The PDK used here is ASAP7 with modified .lib files: the timing, capacitance and power values were changed, while the .lef, .gds and wire RC files are unchanged. All results below are for the modified .lib, and differ from what the original PDK gives.

==> config.mk <==
export PLATFORM = asap7
export DESIGN_NAME = bus_main
export DESIGN_NICKNAME = d
export VERILOG_FILES = /design/src/rtl/bus_main_pkg.sv /design/src/rtl/bus_main.sv
export SDC_FILE = /design/constraint.sdc
export NUM_CORES = 1
export LEC_CHECK = 0
export ABC_CLOCK_PERIOD_IN_PS = 315
export BUFFER_PORTS_ARGS = -buffer_cell BUFx2_ASAP7_75t_R
export CAP_MARGIN = 20
export CORE_UTILIZATION = 34
export CORNER = TC
export DETAILED_ROUTE_END_ITERATION = 6
export PLACE_DENSITY = 0.83
export SETUP_SLACK_MARGIN = 5.0
export SYNTH_ARGS = -nofsm -noshare
export SYNTH_HDL_FRONTEND = slang
export SYNTH_SLANG_ARGS = --single-unit
export TC_NLDM_LIB_FILES = /design/modified/asap7sc7p5t_AO_RVT_TT_nldm_211120.lib /design/modified/asap7sc7p5t_INVBUF_RVT_TT_nldm_220122.lib /design/modified/asap7sc7p5t_OA_RVT_TT_nldm_211120.lib /design/modified/asap7sc7p5t_SIMPLE_RVT_TT_nldm_211120.lib /design/modified/asap7sc7p5t_SEQ_RVT_TT_nldm_220123.lib
export TNS_END_PERCENT = 5
==> constraint.sdc <==
# times in ps, capacitances in fF
create_clock -name clk_core -period 315 [get_ports clk_core]
set_input_delay 31.5 -clock clk_core [delete_from_list [all_inputs] [get_ports clk_core]]
set_output_delay 31.5 -clock clk_core [all_outputs]
set_load 10 [all_outputs]
==> src/rtl/bus_main_pkg.sv <==
// bus_main_pkg: shared types and constants for the bus_main arbiter.
//   - BUS_CMD_READ / BUS_CMD_WRITE : downstream bus_cmd encoding
//   - state_e  : one-hot controller state
//   - owner_e  : requester identity (fetch1 / memory1)
//   - ctrl_t   : registered controller state (state, owner, last_grant)
package bus_main_pkg;

  localparam logic BUS_CMD_READ  = 1'b1;
  localparam logic BUS_CMD_WRITE = 1'b0;

  typedef enum logic [4:0] {
    ST_IDLE  = 5'b00001,
    ST_CMD   = 5'b00010,
    ST_RDATA = 5'b00100,
    ST_WDATA = 5'b01000,
    ST_ERR   = 5'b10000
  } state_e;

  typedef enum logic {
    OWN_FE1  = 1'b0,
    OWN_MEM1 = 1'b1
  } owner_e;

  typedef struct packed {
    state_e state;
    owner_e owner;
    owner_e last_grant;
  } ctrl_t;

  // last_grant starts at fe1 so that mem1 takes the first tie.
  localparam ctrl_t CTRL_RESET = '{state: ST_IDLE, owner: OWN_FE1, last_grant: OWN_FE1};

endpackage

==> src/rtl/bus_main.sv <==
// bus_main: two-requester (fetch1, memory1) arbiter onto one downstream bus.
//   Parameter FAIR : 1 = round-robin on ties, 0 = mem1 always wins ties.
//   clk_core, reset          : core clock, synchronous active-high reset
//   fe1_*  / mem1_*          : requester command, read-ready, error-ack
//   mem1_w*                  : memory1 write data channel (fe1 only reads)
//   bmain_*_fe1 / _mem1      : per-requester responses, zero for non-owner
//   bmain_rdata/bmain_rlast  : read data broadcast to both requesters
//   bus_*                    : downstream command/write/read/error channels
module bus_main
  import bus_main_pkg::*;
#(
  parameter int FAIR = 1
) (
  input  logic        clk_core,
  input  logic        reset,
  input  logic        fe1_cvalid,
  input  logic        fe1_cmd,
  input  logic [28:2] fe1_addr,
  input  logic        fe1_rready,
  input  logic        fe1_eack,
  input  logic        mem1_cvalid,
  input  logic        mem1_cmd,
  input  logic [28:2] mem1_addr,
  input  logic        mem1_rready,
  input  logic        mem1_eack,
  input  logic        mem1_wvalid,
  input  logic        mem1_wlast,
  input  logic [31:0] mem1_wdata,
  output logic        bmain_cready_fe1,
  output logic        bmain_rvalid_fe1,
  output logic        bmain_error_fe1,
  output logic        bmain_cready_mem1,
  output logic        bmain_rvalid_mem1,
  output logic        bmain_wready_mem1,
  output logic        bmain_error_mem1,
  output logic        bmain_rlast,
  output logic [31:0] bmain_rdata,
  output logic        bus_cvalid,
  output logic        bus_cmd,
  output logic [28:2] bus_addr,
  input  logic        bus_cready,
  output logic        bus_wvalid,
  output logic        bus_wlast,
  output logic [31:0] bus_wdata,
  input  logic        bus_wready,
  input  logic        bus_rvalid,
  input  logic        bus_rlast,
  input  logic [31:0] bus_rdata,
  output logic        bus_rready,
  input  logic        bus_error,
  output logic        bus_eack
);

  ctrl_t ctrl_q;
  ctrl_t ctrl_d;

  logic        own_mem1;
  logic        own_cvalid;
  logic        own_cmd;
  logic [28:2] own_addr;
  logic        own_rready;
  logic        own_eack;

  // Winner of a new grant: a sole requester wins; a tie goes to the
  // requester that did not win last time (FAIR) or always to mem1.
  function automatic owner_e pick_winner(input logic fe1_req, input logic mem1_req,
                                         input owner_e last);
    owner_e win;
    if (fe1_req && mem1_req) begin
      if (FAIR != 0) begin
        win = (last == OWN_FE1) ? OWN_MEM1 : OWN_FE1;
      end else begin
        win = OWN_MEM1;
      end
    end else if (mem1_req) begin
      win = OWN_MEM1;
    end else begin
      win = OWN_FE1;
    end
    return win;
  endfunction

  // Controller state register.
  always_ff @(posedge clk_core) begin
    if (reset) begin
      ctrl_q <= CTRL_RESET;
    end else begin
      ctrl_q <= ctrl_d;
    end
  end

  // Next-state logic and owner-steered output routing.
  always_comb begin
    ctrl_d            = ctrl_q;
    bmain_cready_fe1  = 1'b0;
    bmain_rvalid_fe1  = 1'b0;
    bmain_error_fe1   = 1'b0;
    bmain_cready_mem1 = 1'b0;
    bmain_rvalid_mem1 = 1'b0;
    bmain_wready_mem1 = 1'b0;
    bmain_error_mem1  = 1'b0;
    bmain_rlast       = bus_rlast;
    bmain_rdata       = bus_rdata;
    bus_cvalid        = 1'b0;
    bus_cmd           = BUS_CMD_WRITE;
    bus_addr          = 27'd0;
    bus_wvalid        = 1'b0;
    bus_wlast         = 1'b0;
    bus_wdata         = 32'd0;
    bus_rready        = 1'b0;
    bus_eack          = 1'b0;

    own_mem1   = (ctrl_q.owner == OWN_MEM1);
    own_cvalid = own_mem1 ? mem1_cvalid : fe1_cvalid;
    // fetch1 has no write path, so its command is always a read.
    own_cmd    = own_mem1 ? mem1_cmd    : BUS_CMD_READ;
    own_addr   = own_mem1 ? mem1_addr   : fe1_addr;
    own_rready = own_mem1 ? mem1_rready : fe1_rready;
    own_eack   = own_mem1 ? mem1_eack   : fe1_eack;

    // Error handshake belongs to the owner in every non-idle state.
    if (ctrl_q.state != ST_IDLE) begin
      bus_eack = own_eack;
      if (own_mem1) begin
        bmain_error_mem1 = bus_error;
      end else begin
        bmain_error_fe1 = bus_error;
      end
    end else begin
      bus_eack = 1'b0;
    end

    case (ctrl_q.state)
      ST_IDLE: begin
        if (fe1_cvalid || mem1_cvalid) begin
          ctrl_d.owner = pick_winner(fe1_cvalid, mem1_cvalid, ctrl_q.last_grant);
          ctrl_d.state = ST_CMD;
        end else begin
          ctrl_d.state = ST_IDLE;
        end
      end
      ST_CMD: begin
        bus_cvalid = own_cvalid;
        bus_cmd    = own_cmd;
        bus_addr   = own_addr;
        if (own_mem1) begin
          bmain_cready_mem1 = bus_cready;
        end else begin
          bmain_cready_fe1 = bus_cready;
        end
        if (bus_error) begin
          ctrl_d.state = own_eack ? ST_IDLE : ST_ERR;
        end else if (!own_cvalid) begin
          // Request withdrawn before the handshake: nothing was issued.
          ctrl_d.state = ST_IDLE;
        end else if (bus_cready) begin
          ctrl_d.state      = (own_cmd == BUS_CMD_READ) ? ST_RDATA : ST_WDATA;
          ctrl_d.last_grant = ctrl_q.owner;
        end else begin
          ctrl_d.state = ST_CMD;
        end
      end
      ST_RDATA: begin
        bus_rready = own_rready;
        if (own_mem1) begin
          bmain_rvalid_mem1 = bus_rvalid;
        end else begin
          bmain_rvalid_fe1 = bus_rvalid;
        end
        // Error wins over a simultaneous last beat; length is set by rlast only.
        if (bus_error) begin
          ctrl_d.state = own_eack ? ST_IDLE : ST_ERR;
        end else if (bus_rvalid && own_rready && bus_rlast) begin
          ctrl_d.state = ST_IDLE;
        end else begin
          ctrl_d.state = ST_RDATA;
        end
      end
      ST_WDATA: begin
        bus_wvalid = mem1_wvalid;
        bus_wlast  = mem1_wlast;
        bus_wdata  = mem1_wdata;
        if (own_mem1) begin
          bmain_wready_mem1 = bus_wready;
        end else begin
          bmain_wready_mem1 = 1'b0;
        end
        if (bus_error) begin
          ctrl_d.state = own_eack ? ST_IDLE : ST_ERR;
        end else if (mem1_wvalid && bus_wready && mem1_wlast) begin
          ctrl_d.state = ST_IDLE;
        end else begin
          ctrl_d.state = ST_WDATA;
        end
      end
      ST_ERR: begin
        if (own_eack) begin
          ctrl_d.state = ST_IDLE;
        end else begin
          ctrl_d.state = ST_ERR;
        end
      end
      default: begin
        ctrl_d = CTRL_RESET;
      end
    endcase
  end

endmodule
==> asap7_excerpts/config.mk <==
# Some lines of asap7/config.mk
# The design's config.mk overrides what is set with ?=.
export DONT_USE_CELLS          = *x1p*_ASAP7* *xp*_ASAP7*
export DONT_USE_CELLS          += SDF* ICG*
export IO_PLACER_H             ?= M4
export IO_PLACER_V             ?= M5
export MIN_ROUTING_LAYER       ?= M2
export MIN_CLK_ROUTING_LAYER   ?= M4
export MAX_ROUTING_LAYER       ?= M7
==> asap7_excerpts/tech.lef <==
# Some lines of asap7/lef/asap7_tech_1x_201209.lef
LAYER M1
  TYPE ROUTING ;
  DIRECTION VERTICAL ;
  PITCH 0.036 ;
  WIDTH 0.018 ;
END M1
LAYER M2
  TYPE ROUTING ;
  DIRECTION HORIZONTAL ;
  WIDTH 0.018 ;
  PITCH 0.045 0.036 ;
END M2
LAYER M3
  TYPE ROUTING ;
  DIRECTION VERTICAL ;
  PITCH 0.036 ;
  WIDTH 0.018 ;
END M3
LAYER M4
  TYPE ROUTING ;
  DIRECTION HORIZONTAL ;
  PITCH 0.048 ;
  WIDTH 0.024 ;
END M4
LAYER M5
  TYPE ROUTING ;
  DIRECTION VERTICAL ;
  PITCH 0.048 ;
  WIDTH 0.024 ;
END M5
LAYER M6
  TYPE ROUTING ;
  DIRECTION HORIZONTAL ;
  PITCH 0.064 ;
  WIDTH 0.032 ;
END M6
LAYER M7
  TYPE ROUTING ;
  DIRECTION VERTICAL ;
  PITCH 0.064 ;
  WIDTH 0.032 ;
  TYPE ROUTING ;
  DIRECTION VERTICAL ;
END M7
# Some lines of asap7/lef/asap7sc7p5t_28_R_1x_220121a.lef
SITE asap7sc7p5t
  CLASS CORE ;
  SIZE 0.054 BY 0.270 ;
END asap7sc7p5t
==> asap7_excerpts/setRC.tcl <==
# Some lines of asap7/setRC.tcl
# kohm/um and fF/um, for estimates until the routed wires are extracted.
set_layer_rc -layer M2 -resistance 4.62311E-02 -capacitance 1.84542E-01
set_layer_rc -layer M3 -resistance 3.63251E-02 -capacitance 1.53955E-01
set_layer_rc -layer M4 -resistance 2.03083E-02 -capacitance 1.89434E-01
set_layer_rc -layer M5 -resistance 1.93005E-02 -capacitance 1.71593E-01
set_layer_rc -layer M6 -resistance 1.18619E-02 -capacitance 1.76146E-01
set_layer_rc -layer M7 -resistance 1.25311E-02 -capacitance 1.47030E-01
set_wire_rc -signal -resistance 3.23151E-02 -capacitance 1.73323E-01
set_wire_rc -clock -resistance 5.13971E-02 -capacitance 1.44549E-01
==> asap7_excerpts/modified/cells.lib <==
/* Modified .lib (not the original ASAP7 values) */
/* Excerpt of the modified library that the flow read. It holds, for a selection of cell families,
   the type with the most instances after synthesis of the first run. It also covers part of the
   worst setup path after layout of the first run. Some of that path's arcs have their delay table,
   with only the index points near the path's slews and loads. Further tables are examples, with
   their first few index points only. All files have the units and conditions of the first.
   Everything else is left out. */
/* /design/modified/asap7sc7p5t_AO_RVT_TT_nldm_211120.lib (modified) */
library (asap7sc7p5t_AO_RVT_TT_nldm_211120) {
  delay_model : table_lookup;
  capacitive_load_unit (1,ff);
  leakage_power_unit : "1pW";
  time_unit : "1ps";
  voltage_unit : "1V";
  nom_voltage : 0.7;
  lu_table_template (delay_template_7x7_x1) {
    variable_1 : input_net_transition;
    variable_2 : total_output_net_capacitance;
  }
  power_lut_template (power_template_7x7_x1) {
    variable_1 : input_transition_time;
    variable_2 : total_output_net_capacitance;
  }
  cell (AO21x1_ASAP7_75t_R) {
    area : 0.08748;
    leakage_power () {
      value : 81.2931;
    }
    pin (Y) {
      direction : output;
      function : "(A1 * A2) + (B)";
      timing () {
        related_pin : "A1";
        timing_sense : positive_unate;
        timing_type : combinational;
        cell_rise (delay_template_7x7_x1) {
          index_1 ("5, 10, 20");
          index_2 ("0.72, 1.44");
          values ( \
            "15.1456, 18.1183", \
            "16.152, 19.1233", \
            "18.0006, 20.975" \
          );
        }
      }
      internal_power () {
        related_pin : "B";
        when : "(!A1 * !A2)";
        rise_power (power_template_7x7_x1) {
          index_1 ("5, 10, 20");
          index_2 ("0.72, 1.44");
          values ( \
            "0.122297, 0.127202", \
            "0.117264, 0.121892", \
            "0.112332, 0.116232" \
          );
        }
      }
    }
    pin (A1) {
      direction : input;
      capacitance : 0.689471;
    }
    pin (A2) {
      direction : input;
      capacitance : 0.706825;
    }
    pin (B) {
      direction : input;
      capacitance : 0.707714;
    }
  }
}
/* /design/modified/asap7sc7p5t_INVBUF_RVT_TT_nldm_220122.lib (modified) */
library (asap7sc7p5t_INVBUF_RVT_TT_nldm_211120) {
  lu_table_template (delay_template_7x7_x1) {
    variable_1 : input_net_transition;
    variable_2 : total_output_net_capacitance;
  }
  power_lut_template (power_template_7x7_x1) {
    variable_1 : input_transition_time;
    variable_2 : total_output_net_capacitance;
  }
  cell (BUFx2_ASAP7_75t_R) {
    area : 0.0729;
    leakage_power () {
      value : 109.141;
    }
    pin (Y) {
      direction : output;
      function : "A";
      timing () {
        related_pin : "A";
        timing_sense : positive_unate;
        timing_type : combinational;
        cell_rise (delay_template_7x7_x1) {
          index_1 ("5, 10, 20");
          index_2 ("5.76, 11.52");
          values ( \
            "18.3136, 26.3014", \
            "19.5828, 27.523", \
            "21.7592, 29.6975" \
          );
        }
      }
      internal_power () {
        related_pin : "A";
        rise_power (power_template_7x7_x1) {
          index_1 ("5, 10, 20");
          index_2 ("1.44, 2.88");
          values ( \
            "0.321517, 0.336892", \
            "0.314774, 0.328873", \
            "0.300738, 0.309738" \
          );
        }
      }
    }
    pin (A) {
      direction : input;
      capacitance : 0.764019;
    }
  }
  cell (INVx1_ASAP7_75t_R) {
    area : 0.04374;
    leakage_power () {
      value : 27.6258;
    }
    pin (Y) {
      direction : output;
      function : "!A";
      timing () {
        related_pin : "A";
        timing_sense : negative_unate;
        timing_type : combinational;
        cell_rise (delay_template_7x7_x1) {
          index_1 ("40, 80");
          index_2 ("0.72, 1.44");
          values ( \
            "17.102, 22.5615", \
            "22.9813, 30.6544" \
          );
        }
      }
    }
    pin (A) {
      direction : input;
      capacitance : 0.929892;
    }
  }
}
/* /design/modified/asap7sc7p5t_OA_RVT_TT_nldm_211120.lib (modified) */
library (asap7sc7p5t_OA_RVT_TT_nldm_211120) {
  lu_table_template (delay_template_7x7_x1) {
    variable_1 : input_net_transition;
    variable_2 : total_output_net_capacitance;
  }
  cell (OA21x2_ASAP7_75t_R) {
    area : 0.10206;
    leakage_power () {
      value : 103.137;
    }
    pin (Y) {
      direction : output;
      function : "(A1 * B) + (A2 * B)";
      timing () {
        related_pin : "A1";
        timing_sense : positive_unate;
        timing_type : combinational;
        cell_rise (delay_template_7x7_x1) {
          index_1 ("5, 10");
          index_2 ("1.44, 2.88");
          values ( \
            "22.0866, 25.9483", \
            "23.6792, 27.5382" \
          );
        }
      }
    }
    pin (A1) {
      direction : input;
      capacitance : 0.687808;
    }
    pin (A2) {
      direction : input;
      capacitance : 0.725265;
    }
    pin (B) {
      direction : input;
      capacitance : 0.710091;
    }
  }
}
/* /design/modified/asap7sc7p5t_SIMPLE_RVT_TT_nldm_211120.lib (modified) */
library (asap7sc7p5t_SIMPLE_RVT_TT_nldm_211120) {
  lu_table_template (delay_template_7x7_x1) {
    variable_1 : input_net_transition;
    variable_2 : total_output_net_capacitance;
  }
  power_lut_template (power_template_7x7_x1) {
    variable_1 : input_transition_time;
    variable_2 : total_output_net_capacitance;
  }
  cell (AND2x2_ASAP7_75t_R) {
    area : 0.08748;
    leakage_power () {
      value : 92.8673;
    }
    pin (Y) {
      direction : output;
      function : "(A * B)";
      timing () {
        related_pin : "B";
        timing_sense : positive_unate;
        timing_type : combinational;
        cell_rise (delay_template_7x7_x1) {
          index_1 ("40, 80");
          index_2 ("1.44, 2.88, 5.76");
          values ( \
            "23.6403, 26.61, 31.7629", \
            "29.0995, 32.1015, 37.2938" \
          );
        }
      }
      internal_power () {
        related_pin : "B";
        rise_power (power_template_7x7_x1) {
          index_1 ("5, 10");
          index_2 ("1.44, 2.88, 5.76");
          values ( \
            "0.262645, 0.274536, 0.286712", \
            "0.257572, 0.269332, 0.281787" \
          );
        }
      }
    }
    pin (A) {
      direction : input;
      capacitance : 0.729822;
    }
    pin (B) {
      direction : input;
      capacitance : 0.794746;
    }
  }
  cell (AND5x1_ASAP7_75t_R) {
    area : 0.11664;
    pin (Y) {
      direction : output;
      function : "(A * B * C * D * E)";
      timing () {
        related_pin : "D";
        timing_sense : positive_unate;
        timing_type : combinational;
        cell_rise (delay_template_7x7_x1) {
          index_1 ("20, 40, 80");
          index_2 ("5.76, 11.52");
          values ( \
            "51.0646, 70.133", \
            "53.5572, 72.6232", \
            "57.5813, 76.7631" \
          );
        }
      }
    }
    pin (A) {
      direction : input;
      capacitance : 0.778336;
    }
    pin (B) {
      direction : input;
      capacitance : 0.70617;
    }
    pin (C) {
      direction : input;
      capacitance : 0.704768;
    }
    pin (D) {
      direction : input;
      capacitance : 0.706941;
    }
    pin (E) {
      direction : input;
      capacitance : 0.762586;
    }
  }
  cell (NAND2x1_ASAP7_75t_R) {
    area : 0.08748;
    leakage_power () {
      value : 72.076;
    }
    pin (Y) {
      direction : output;
      function : "(!A) + (!B)";
      timing () {
        related_pin : "A";
        timing_sense : negative_unate;
        timing_type : combinational;
        cell_rise (delay_template_7x7_x1) {
          index_1 ("5, 10, 20");
          index_2 ("0.72, 1.44");
          values ( \
            "7.78283, 10.006", \
            "9.06937, 11.3655", \
            "11.813, 14.0659" \
          );
        }
      }
    }
    pin (A) {
      direction : input;
      capacitance : 1.49518;
    }
    pin (B) {
      direction : input;
      capacitance : 1.4954;
    }
  }
  cell (NOR2x1_ASAP7_75t_R) {
    area : 0.08748;
    leakage_power () {
      value : 68.1121;
    }
    pin (Y) {
      direction : output;
      function : "(!A * !B)";
      timing () {
        related_pin : "A";
        timing_sense : negative_unate;
        timing_type : combinational;
        cell_rise (delay_template_7x7_x1) {
          index_1 ("5, 10, 20");
          index_2 ("0.72, 1.44");
          values ( \
            "8.54645, 11.13", \
            "9.93105, 12.535", \
            "12.1294, 15.0269" \
          );
        }
      }
    }
    pin (A) {
      direction : input;
      capacitance : 1.1816;
    }
    pin (B) {
      direction : input;
      capacitance : 1.20027;
    }
  }
  cell (OR2x2_ASAP7_75t_R) {
    area : 0.08748;
    leakage_power () {
      value : 114.141;
    }
    pin (Y) {
      direction : output;
      function : "(A) + (B)";
      timing () {
        related_pin : "A";
        timing_sense : positive_unate;
        timing_type : combinational;
        cell_rise (delay_template_7x7_x1) {
          index_1 ("5, 10");
          index_2 ("1.44, 2.88");
          values ( \
            "11.9617, 14.1428", \
            "13.1022, 15.2936" \
          );
        }
      }
    }
    pin (A) {
      direction : input;
      capacitance : 0.547254;
    }
    pin (B) {
      direction : input;
      capacitance : 0.562425;
    }
  }
  cell (XOR2x2_ASAP7_75t_R) {
    area : 0.16038;
    leakage_power () {
      value : 138.791;
    }
    pin (Y) {
      direction : output;
      function : "(A * !B) + (!A * B)";
      timing () {
        related_pin : "A";
        timing_sense : positive_unate;
        timing_type : combinational;
        when : "!B";
        cell_rise (delay_template_7x7_x1) {
          index_1 ("5, 10");
          index_2 ("1.44, 2.88");
          values ( \
            "25.0851, 29.3394", \
            "26.3987, 30.6501" \
          );
        }
      }
    }
    pin (A) {
      direction : input;
      capacitance : 1.02213;
    }
    pin (B) {
      direction : input;
      capacitance : 1.07895;
    }
  }
}
/* /design/modified/asap7sc7p5t_SEQ_RVT_TT_nldm_220123.lib (modified) */
library (asap7sc7p5t_SEQ_RVT_TT_nldm_220123) {
  lu_table_template (delay_template_7x7) {
    variable_1 : input_net_transition;
    variable_2 : total_output_net_capacitance;
  }
  cell (DFFHQNx1_ASAP7_75t_R) {
    area : 0.2916;
    leakage_power () {
      value : 225.142;
    }
    pin (QN) {
      direction : output;
      function : "IQN";
      timing () {
        related_pin : "CLK";
        timing_sense : non_unate;
        timing_type : rising_edge;
        cell_fall (delay_template_7x7) {
          index_1 ("5, 10, 20");
          index_2 ("1.44, 2.88, 5.76");
          values ( \
            "61.7675, 71.9128, 87.0729", \
            "63.8871, 74.0334, 89.194", \
            "67.8801, 78.0242, 93.1886" \
          );
        }
      }
    }
    pin (CLK) {
      direction : input;
      capacitance : 0.68362;
    }
    pin (D) {
      direction : input;
      capacitance : 0.804704;
    }
    ff (IQN,IQNN) {
      clocked_on : "CLK";
      next_state : "!D";
    }
  }
}
Results with the modified .lib:
# == The excerpt's cells in the synthesized netlist of the first run ==
# synth_cells_by_type
cell_type,n,total_area_um2
AND2x2,97,8.486
BUFx2,48,3.499
AO21x1,35,3.062
INVx1,14,0.612
DFFHQNx1,7,2.041
NOR2x1,7,0.612
OA21x2,5,0.510
AND5x1,3,0.350
OR2x2,3,0.262
XOR2x2,1,0.160
NAND2x1,1,0.087
other types (11),29,3.018
all cells,250,22.701

# == Cell delays on the worst setup path of the routed design of the first run ==
# With extracted wires. A load is pins plus wire; the timer also models wire resistance, so a delay can differ from the table's value at that load.
# layout_path_start
path_kind,reg-to-output
launch_clk_at_ps,27.3
# layout_path_arcs
cell_type,arc,edges,wire_delay_in_ps,input_transition_ps,load_fF,cell_delay_ps
DFFHQNx1,CLK to QN,rise to fall,0.0,12.0,5.27,87.3
INVx1,A to Y,fall to rise,0.3,63.4,1.03,23.4
AND5x1,D to Y,rise to rise,0.2,26.7,4.96,49.0
BUFx6f,A to Y,rise to rise,0.1,44.3,30.70,27.2
AND2x2,B to Y,rise to rise,8.5,45.8,1.29,24.1
BUFx2,A to Y,rise to rise,0.2,9.8,10.32,25.2
# layout_path_end
arrival_time_ps,273.8
required_ps,283.5
slack_ps,9.7

Results with the modified .lib:
==> results of run 1 <==
routing by layer:
metal	GRT usage, %	vias up
M1	-	1050
M2	15.7	1167
M3	15.9	245
M4	6.29	107
M5	5.67	18
M6	0.258	0
M7	0	-
report_power, final:
part	internal (uW)	switching, uW
clock network	23.9	13.3
logic	111	84.8
registers	30.5	3.63
state kept, by name, indices dropped and copies added, names as in the netlist:
name,count
ctrl_q,6
own_mem1,1
worst min-delay path, cell delays in order:
cell and delay, ps:
BUFx2 14, NOR2x1 9, AO21x1 19
synth_stat cells, drive strengths merged:
cell     n  area [sq um]
AND2    98          8.63
AND3    14          1.22
AND5     3         0.350
AO21    36          3.16
AO221    1         0.146
AO32     2         0.233
AOI211   1         0.175
BUF     49          3.65
DFFHQN   7          2.04
INV     14         0.612
NAND2    1        0.0875
NOR2     7         0.612
OA21     5         0.510
OA211    3         0.350
OAI21    1         0.117
OR2      3         0.262
OR3      2         0.175
OR4      2         0.204
XOR2     1         0.160
cell families after synthesis:
family          count (synthesis)  share of synthesized area, %
buf+inv                        63                          18.8
simple gates                  130                          50.9
compound gates                 49                          20.7
xor+xnor                        1                         0.706
flops                           7                          8.99
worst max path at each step:
stage / startpoint / endpoint / slack (ps)
after floorplan: ctrl_q[2]$_SDFF_PP1_ / bmain_cready_mem1 / 41
after global placement: own_mem1$_SDFFE_PP0P_ / bus_eack / 42
after detailed placement: own_mem1$_SDFFE_PP0P_ / bus_eack / 40
after CTS: own_mem1$_SDFFE_PP0P_ / bus_eack / 6
after global routing: ctrl_q[5]$_SDFF_PP0_ / bus_wdata[5] / 8
final: ctrl_q[5]$_SDFF_PP0_ / bus_wdata[5] / 10
metrics by stage:
stage | hold WS, ps | setup slack (ps)
finish | 29.7 | 9.70
detailed placement | 62.3 | 40.1
global route | 29.7 | 7.99
CTS | 29.4 | 5.94
floorplan | 42.8 | 41.0
global placement | 61.8 | 42.1
what timing repair did:
item                       4_1_cts  5_1_grt
setup buffers                    0        3
setup endpoints to repair        0        1
resized for setup                0        0
area by class of cell:
cell class                      count  area (sq um)
Fill cell                         390          28.7
Multi-Input combinational cell    180          16.4
Timing Repair Buffer              183          13.7
Sequential cell                     7          2.06
Tap cell                           58          1.69
Inverter                           14         0.612
Clock buffer                        4         0.292
==> flow_summary.ini, run 1 <==
[outcome]
status = finished, final reports clean

[global_route]
grt_max_degree = 39
grt_use_total_pct = 8.80
grt_pass1_wl_um = 1160
grt_pass1_vias = 2518
overflow = 0

[die]
core_sq_um = 63.4
die_width_um = 10.2
start_util_pct = 35.8
fp.dieH_um = 10.2
rows = 29
ios = 240
die-area_sq_um = 103

[detailed_routing]
top_layer = M6
dr.pass1.iters = 4
drt_first_iter_violations = 100
dr_wl_m3_um = 301
wl_m2_um = 244
wl_m4_um = 157
detail-route-antenna-nets = 0
wire_per_inst_um = 1.77
drcViolationCount = 0
vias = 2587
viasPerCell = 5.80
wl_um = 791

[worst_hold_path]
hold_path_class = input pin to flip-flop
min_from = reset
min_to = ctrl_q[0]$_SDFFE_PP0P_
min_path_cells = 3

[clocking]
tritoncts = done
cts_buffer_depth = 2
insertion_delay_ps = 28
cts_htree_levels = 1
clkTransAtPathRegs_ps = 14
numCtsBuffers = 3
cts_hold_buffers = 0
clock_sinks = 7
cts-root-buf = BUFx2

[setup_path]
cp_top_family = flip-flops
crit_chain = INVx1 > AND5x1 > BUFx6f > AND2x2 > BUFx2
cp_data_required_time_ps = 284
critPathSlowestCell = DFFHQNx1
end_kind = output port
crit_type = flip-flop to output port
r2r_slack_ps = 45
cp_max_fo = 35
reg2reg_from = ctrl_q[2]$_SDFF_PP1_
timing.critical_path.from_type = flip-flop
critPathMaxStageDelay_ps = 87
rr_worst_depth = 6
critPathBufInv = 3
worstReg2RegEnd = ctrl_q[2]$_SDFF_PP1_
cp.depth = 5
arrival_ps = 274

[power]
p_leak_uw = 0.0284
peakVddDrop_mv = 1.55
powerDensity_nw_per_um2 = 7690
report.power.total_uw = 267

[placed_design]
gp_congestion = 0.591
dpl.hpwl_um = 697
dp_cells = 439
io_buffers = 174
place_area_sq_um = 34.2

[timing]
rsz0062_at_grt = false
slew_viol_final = 0
hold_violations = 0
finalSetupTns_ps = 0
worst_pin_slew_ps = 79.1
slew_headroom_pct = 75.3
setup_viol = 0
clock_skew_ps = 2.27
fin_crit_sh_pct = 96.9
fin_crit_ps = 305
fmax_mhz = 3280

[finish]
final_common_cell = BUFx2
fin_cells = 446
num-nets-final = 524
final_cell_mix = BUFx2, AND2x2, AO21x1
syn_to_final_growth_pct = 53.1
diodes = 0
utilization_pct = 54.8
finish.instance_area_sq_um = 34.8
drive_above_1_share_pct = 77.1

[synthesis]
yosysSeqAreaShare_pct = 8.99
syn_area_sq_um = 22.7
synth_nets = 385
synthCells = 250
synth-seq-cells = 7
avgSynthCellArea_sq_um = 0.0908
ys_warn_count = 1
synth_cell_types = 22

[run]
maxCapViolCount = 0
(Power assumes the default switching activity.)
==> run 2, diff against run 1 <==
--- a/config.mk
+++ b/config.mk
@@ -9,8 +9,11 @@
 export BUFFER_PORTS_ARGS = -buffer_cell BUFx2_ASAP7_75t_R
 export CAP_MARGIN = 20
-export CORE_UTILIZATION = 34
+export CELL_PAD_IN_SITES_DETAIL_PLACEMENT = 0
+export CELL_PAD_IN_SITES_GLOBAL_PLACEMENT = 1
+export CORE_UTILIZATION = 20
 export CORNER = TC
 export DETAILED_ROUTE_END_ITERATION = 6
-export PLACE_DENSITY = 0.83
+export PLACE_DENSITY_LB_ADDON = 0.1
+export RECOVER_POWER = 100
 export SETUP_SLACK_MARGIN = 5.0
 export SYNTH_ARGS = -nofsm -noshare
==> constraint.sdc (replaced) <==
# times in ps, capacitances in fF
create_clock -name clk_core -period 315 [get_ports clk_core]
set_input_delay 15.75 -clock clk_core [delete_from_list [all_inputs] [get_ports clk_core]]
set_output_delay 15.75 -clock clk_core [all_outputs]
set_load 10 [all_outputs]
Results with the modified .lib:
==> flow_summary.ini, run 2 (synthesized netlist as in run 1, its figures left out) <==
[outcome]
status = finished, final reports clean

[global_route]
overflow = 0
grt_pass1_wl_um = 1200
grt_max_degree = 39
grt_pass1_vias = 2448
grt_use_total_pct = 5.69

[detailed_routing]
wl_m4_um = 162
dr_wl_m3_um = 274
detail-route-antenna-nets = 0
viasPerCell = 5.48
wire_per_inst_um = 1.69
drt_first_iter_violations = 30
wl_m2_um = 276
vias = 2553
wl_um = 787
drcViolationCount = 0
dr.pass1.iters = 2

[finish]
final_cell_mix = BUFx2, AND2x2, AO21x1
largest_reg_flops = 6
diodes = 0
drive_above_1_share_pct = 77.1
regMostFlops = ctrl_q
final_common_cell = BUFx2
syn_to_final_growth_pct = 54.5
nFillCells = 594
finish.instance_area_sq_um = 35.1
num-nets-final = 524

[timing]
fmax_mhz = 3320
slew_viol_final = 0
slew_headroom_pct = 69.1
fin_crit_sh_pct = 95.7
fin_crit_ps = 302
clock_skew_ps = 1.86
hold_violations = 0
rsz0062_at_grt = false
worst_pin_slew_ps = 98.7
finalSetupTns_ps = 0
hold_ws_ps = 12.7
setup_viol = 0

[worst_hold_path]
min_to = ctrl_q[0]$_SDFFE_PP0P_
min_from = reset
min_path_cells = 3
hold_path_class = input pin to flip-flop

[setup_path]
cp_max_fo = 18
cp_data_required_time_ps = 299
crit_type = flip-flop to output port
worstReg2RegEnd = ctrl_q[3]$_SDFF_PP0_
r2r_slack_ps = 46
reg2reg_from = ctrl_q[5]$_SDFF_PP0_
arrival_ps = 286
rr_worst_depth = 5
end_kind = output port
timing.critical_path.from_type = flip-flop

[die]
rows = 39
fp.dieH_um = 12.7
core_sq_um = 111
start_util_pct = 20.4
die-area_sq_um = 160
ios = 240
die_width_um = 12.7

[placed_design]
gp_congestion = 0.548
dpl.hpwl_um = 678
io_buffers = 174
place_area_sq_um = 34.6

[power]
peakVddDrop_mv = 1.50
powerDensity_nw_per_um2 = 7520
p_leak_uw = 0.0277

[clocking]
clock_sinks = 7
numCtsBuffers = 3
tritoncts = done
cts-root-buf = BUFx2
cts_buffer_depth = 2
cts_htree_levels = 1
insertion_delay_ps = 28
clkTransAtPathRegs_ps = 14
cts_hold_buffers = 0

[run]
maxCapViolCount = 0
## run 2: cell types whose count changed in the layout (fill, tap and decap cells not counted)
| cell | change |
|---|---|
| BUFx6f | -4 |
| BUFx2 | +3 |
| BUFx3 | +1 |
## run 2: worst max-delay path by stage
stage | cells past startpoint | end | startpoint
2_1_floorplan | 5 | bmain_cready_mem1 | ctrl_q[2]$_SDFF_PP1_
3_3_place_gp | 5 | bus_eack | own_mem1$_SDFFE_PP0P_
3_5_place_dp | 5 | bus_eack | own_mem1$_SDFFE_PP0P_
4_1_cts | 5 | bus_eack | own_mem1$_SDFFE_PP0P_
5_1_grt | 5 | bmain_cready_mem1 | ctrl_q[5]$_SDFF_PP0_
6_report | 5 | bus_addr[27] | ctrl_q[5]$_SDFF_PP0_
## run 2: area by class of cell
type | count | area (sq um) | area share (%)
Clock buffer | 4 | 0.292 | 0.832
Inverter | 14 | 0.612 | 1.75
Multi-Input combinational cell | 180 | 16.4 | 46.8
Timing Repair Buffer | 183 | 13.4 | 38.3
Sequential cell | 7 | 2.06 | 5.86
Tap cell | 78 | 2.27 | 6.49
## run 2: stage by stage
step / total power [uW] / utilization [%] / setup slack [ps] / cells
floorplan: 205 / - / 56.7 / 250
global placement: 226 / 31.1 / 50.2 / 460
detailed placement: 226 / 31.1 / 48.4 / 460
CTS: 263 / 31.3 / 14.1 / 464
global route: 272 / 31.5 / 6.35 / 466
finish: 264 / 31.5 / 13.5 / 466
## run 2: timing repair
action                     in CTS  in global routing
setup buffers                   0                  2
setup endpoints to repair       0                  1
gates resized for setup         0                  0
## run 2: metal layers
layer  GRT usage, %  part of all wire, %  vias to the layer above
M7                0                    0                        -
M6            0.348                 0.25                        2
M5             3.07                  9.1                       20
M4             5.30                   21                      117
M3             9.04                   35                      212
M2             11.0                   35                     1152
M1                -                    -                     1050
## run 2: worst max-delay path, stage by stage (launching register included)
cell      delay [ps]
DFFHQNx1          90
AND3x1            38
AND3x1            38
BUFx2             38
AND2x2            22
BUFx2             25
## run 2: where the power goes
| part | total [uW] | internal (uW) | leakage [uW] | switching, uW |
|---|---|---|---|---|
| combinational | 194 | 108 | 0.0259 | 85.8 |
| sequential | 32.6 | 30.4 | 0.00157 | 2.13 |
| clock | 37.4 | 23.9 | 0.000218 | 13.5 |
| total | 264 | 162 | 0.0277 | 101 |
==> run 3, diff against run 2 <==
Settings changed: ABC_CLOCK_PERIOD_IN_PS 315 to 310, PLACE_DENSITY_LB_ADDON 0.1 to 0.15.
Clock period 315 ps to 310 ps, I/O delays scaled along.
Results with the modified .lib:
==> flow_summary.ini, run 3 (synthesized netlist as in run 1, its figures left out) <==
[setup_path]
crit_end = bus_wdata[19]
timing.critical_path.from_type = flip-flop
end_kind = output port
worstReg2RegEnd = ctrl_q[2]$_SDFF_PP1_
arrival_ps = 278
startpoint = ctrl_q[5]$_SDFF_PP0_
r2r_slack_ps = 39
cp_max_fo = 38
cp_data_required_time_ps = 295
reg2reg_from = ctrl_q[5]$_SDFF_PP0_
rr_worst_depth = 6
crit_type = flip-flop to output port

[detailed_routing]
wire_per_inst_um = 1.75
dr.pass1.iters = 4
wl_um = 815
vias = 2520
viasPerCell = 5.41
dr_wl_m3_um = 301
drt_first_iter_violations = 28
wl_m2_um = 290
drcViolationCount = 0
top_layer = M6
wl_m4_um = 169
detail-route-antenna-nets = 0

[placed_design]
dp_cells = 460
dpl.hpwl_um = 707
io_buffers = 174
gp_congestion = 0.553

[timing]
setup_viol = 0
rsz0062_at_grt = false
slew_viol_final = 0
finalSetupTns_ps = 0
clock_skew_ps = 1.92
hold_violations = 0
fin_crit_ps = 293
worst_pin_slew_ps = 83.1
slew_headroom_pct = 74.0
fmax_mhz = 3410
fin_crit_sh_pct = 94.5
hold_ws_ps = 14.4

[global_route]
grt_use_total_pct = 5.84
overflow = 0
grt_pass1_vias = 2403
grt_pass1_wl_um = 1220
grt_max_degree = 39

[clocking]
cts_buffer_depth = 2
numCtsBuffers = 3
tritoncts = done
cts-resized-gates = 0
cts_htree_levels = 1
clkTransAtPathRegs_ps = 14
clock_sinks = 7
cts-root-buf = BUFx2
insertion_delay_ps = 28

[die]
ios = 240
rows = 39
die_width_um = 12.7
fp.dieH_um = 12.7
start_util_pct = 20.4
core_sq_um = 111
die-area_sq_um = 160

[finish]
num-nets-final = 524
largest_reg_flops = 6
final_common_cell = BUFx2
fin_cells = 466
syn_to_final_growth_pct = 54.7
nFillCells = 572
final_cell_mix = BUFx2, AND2x2, AO21x1
diodes = 0
regMostFlops = ctrl_q
drive_above_1_share_pct = 77.3

[outcome]
status = finished, final reports clean

[power]
peakVddDrop_mv = 1.37
p_leak_uw = 0.0279
powerDensity_nw_per_um2 = 7630

[worst_hold_path]
hold_path_class = input pin to flip-flop

[run]
maxCapViolCount = 0
[run 3: cell count changes in the layout (fill, tap and decap cells not counted)]
cell   previous run  this run
BUFx2           181       179
INVx1            14        13
BUFx3             6         8
INVx2             0         1
[run 3: final cells by class]
class	count	area [sq um]	share of cell area (%)
multi-input cells	180	16.4	46.7
repair buffers	183	13.5	38.3
well taps	78	2.27	6.48
flip-flops and latches	7	2.06	5.86
inverters	14	0.627	1.79
clock buffers	4	0.292	0.831
[run 3: worst max-delay path: stages, from the launching register on]
cell      delay [ps]
DFFHQNx1          88
INVx1             21
AND5x1            38
BUFx3             41
AND2x2            28
BUFx2             25
[run 3: stage by stage]
step	setup slack (ps)	instance area (sq um)	utilization [%]	power, uW
after floorplan	52.0	22.7	-	208
after global placement	43.9	34.7	31.1	230
after detailed placement	44.6	34.7	31.1	230
after CTS	10.3	34.9	31.4	267
after global routing	7.55	35.1	31.5	277
final	17.0	35.1	31.5	268
[run 3: per-layer routing]
layer  vias up  track usage, %
M1        1050               -
M2        1125            11.8
M3         227            9.62
M4         108            5.35
M5          10            2.38
M6           0           0.193
M7           -               0
[run 3: timing repair]
| item | in CTS | in global routing |
|---|---|---|
| hold buffers | 0 | 0 |
| setup buffers | 0 | 2 |
| setup endpoints to repair | 0 | 1 |
[run 3: worst min-delay path by stage]
stage	start	slack (ps)	cells past startpoint	to
floorplan	reset	27	2	ctrl_q[0]$_SDFFE_PP0P_
global placement	bus_rdata[12]	31	0	bmain_rdata[12]
CTS	reset	13	3	ctrl_q[0]$_SDFFE_PP0P_
finish	reset	14	3	ctrl_q[0]$_SDFFE_PP0P_
detailed placement	bus_rdata[12]	31	0	bmain_rdata[12]
global route	reset	15	3	ctrl_q[0]$_SDFFE_PP0P_
[run 3: where the power goes]
part / total, uW / internal, uW / switching (uW)
logic: 195 / 109 / 86.0
registers: 34.6 / 30.9 / 3.67
clock network: 37.9 / 24.3 / 13.5
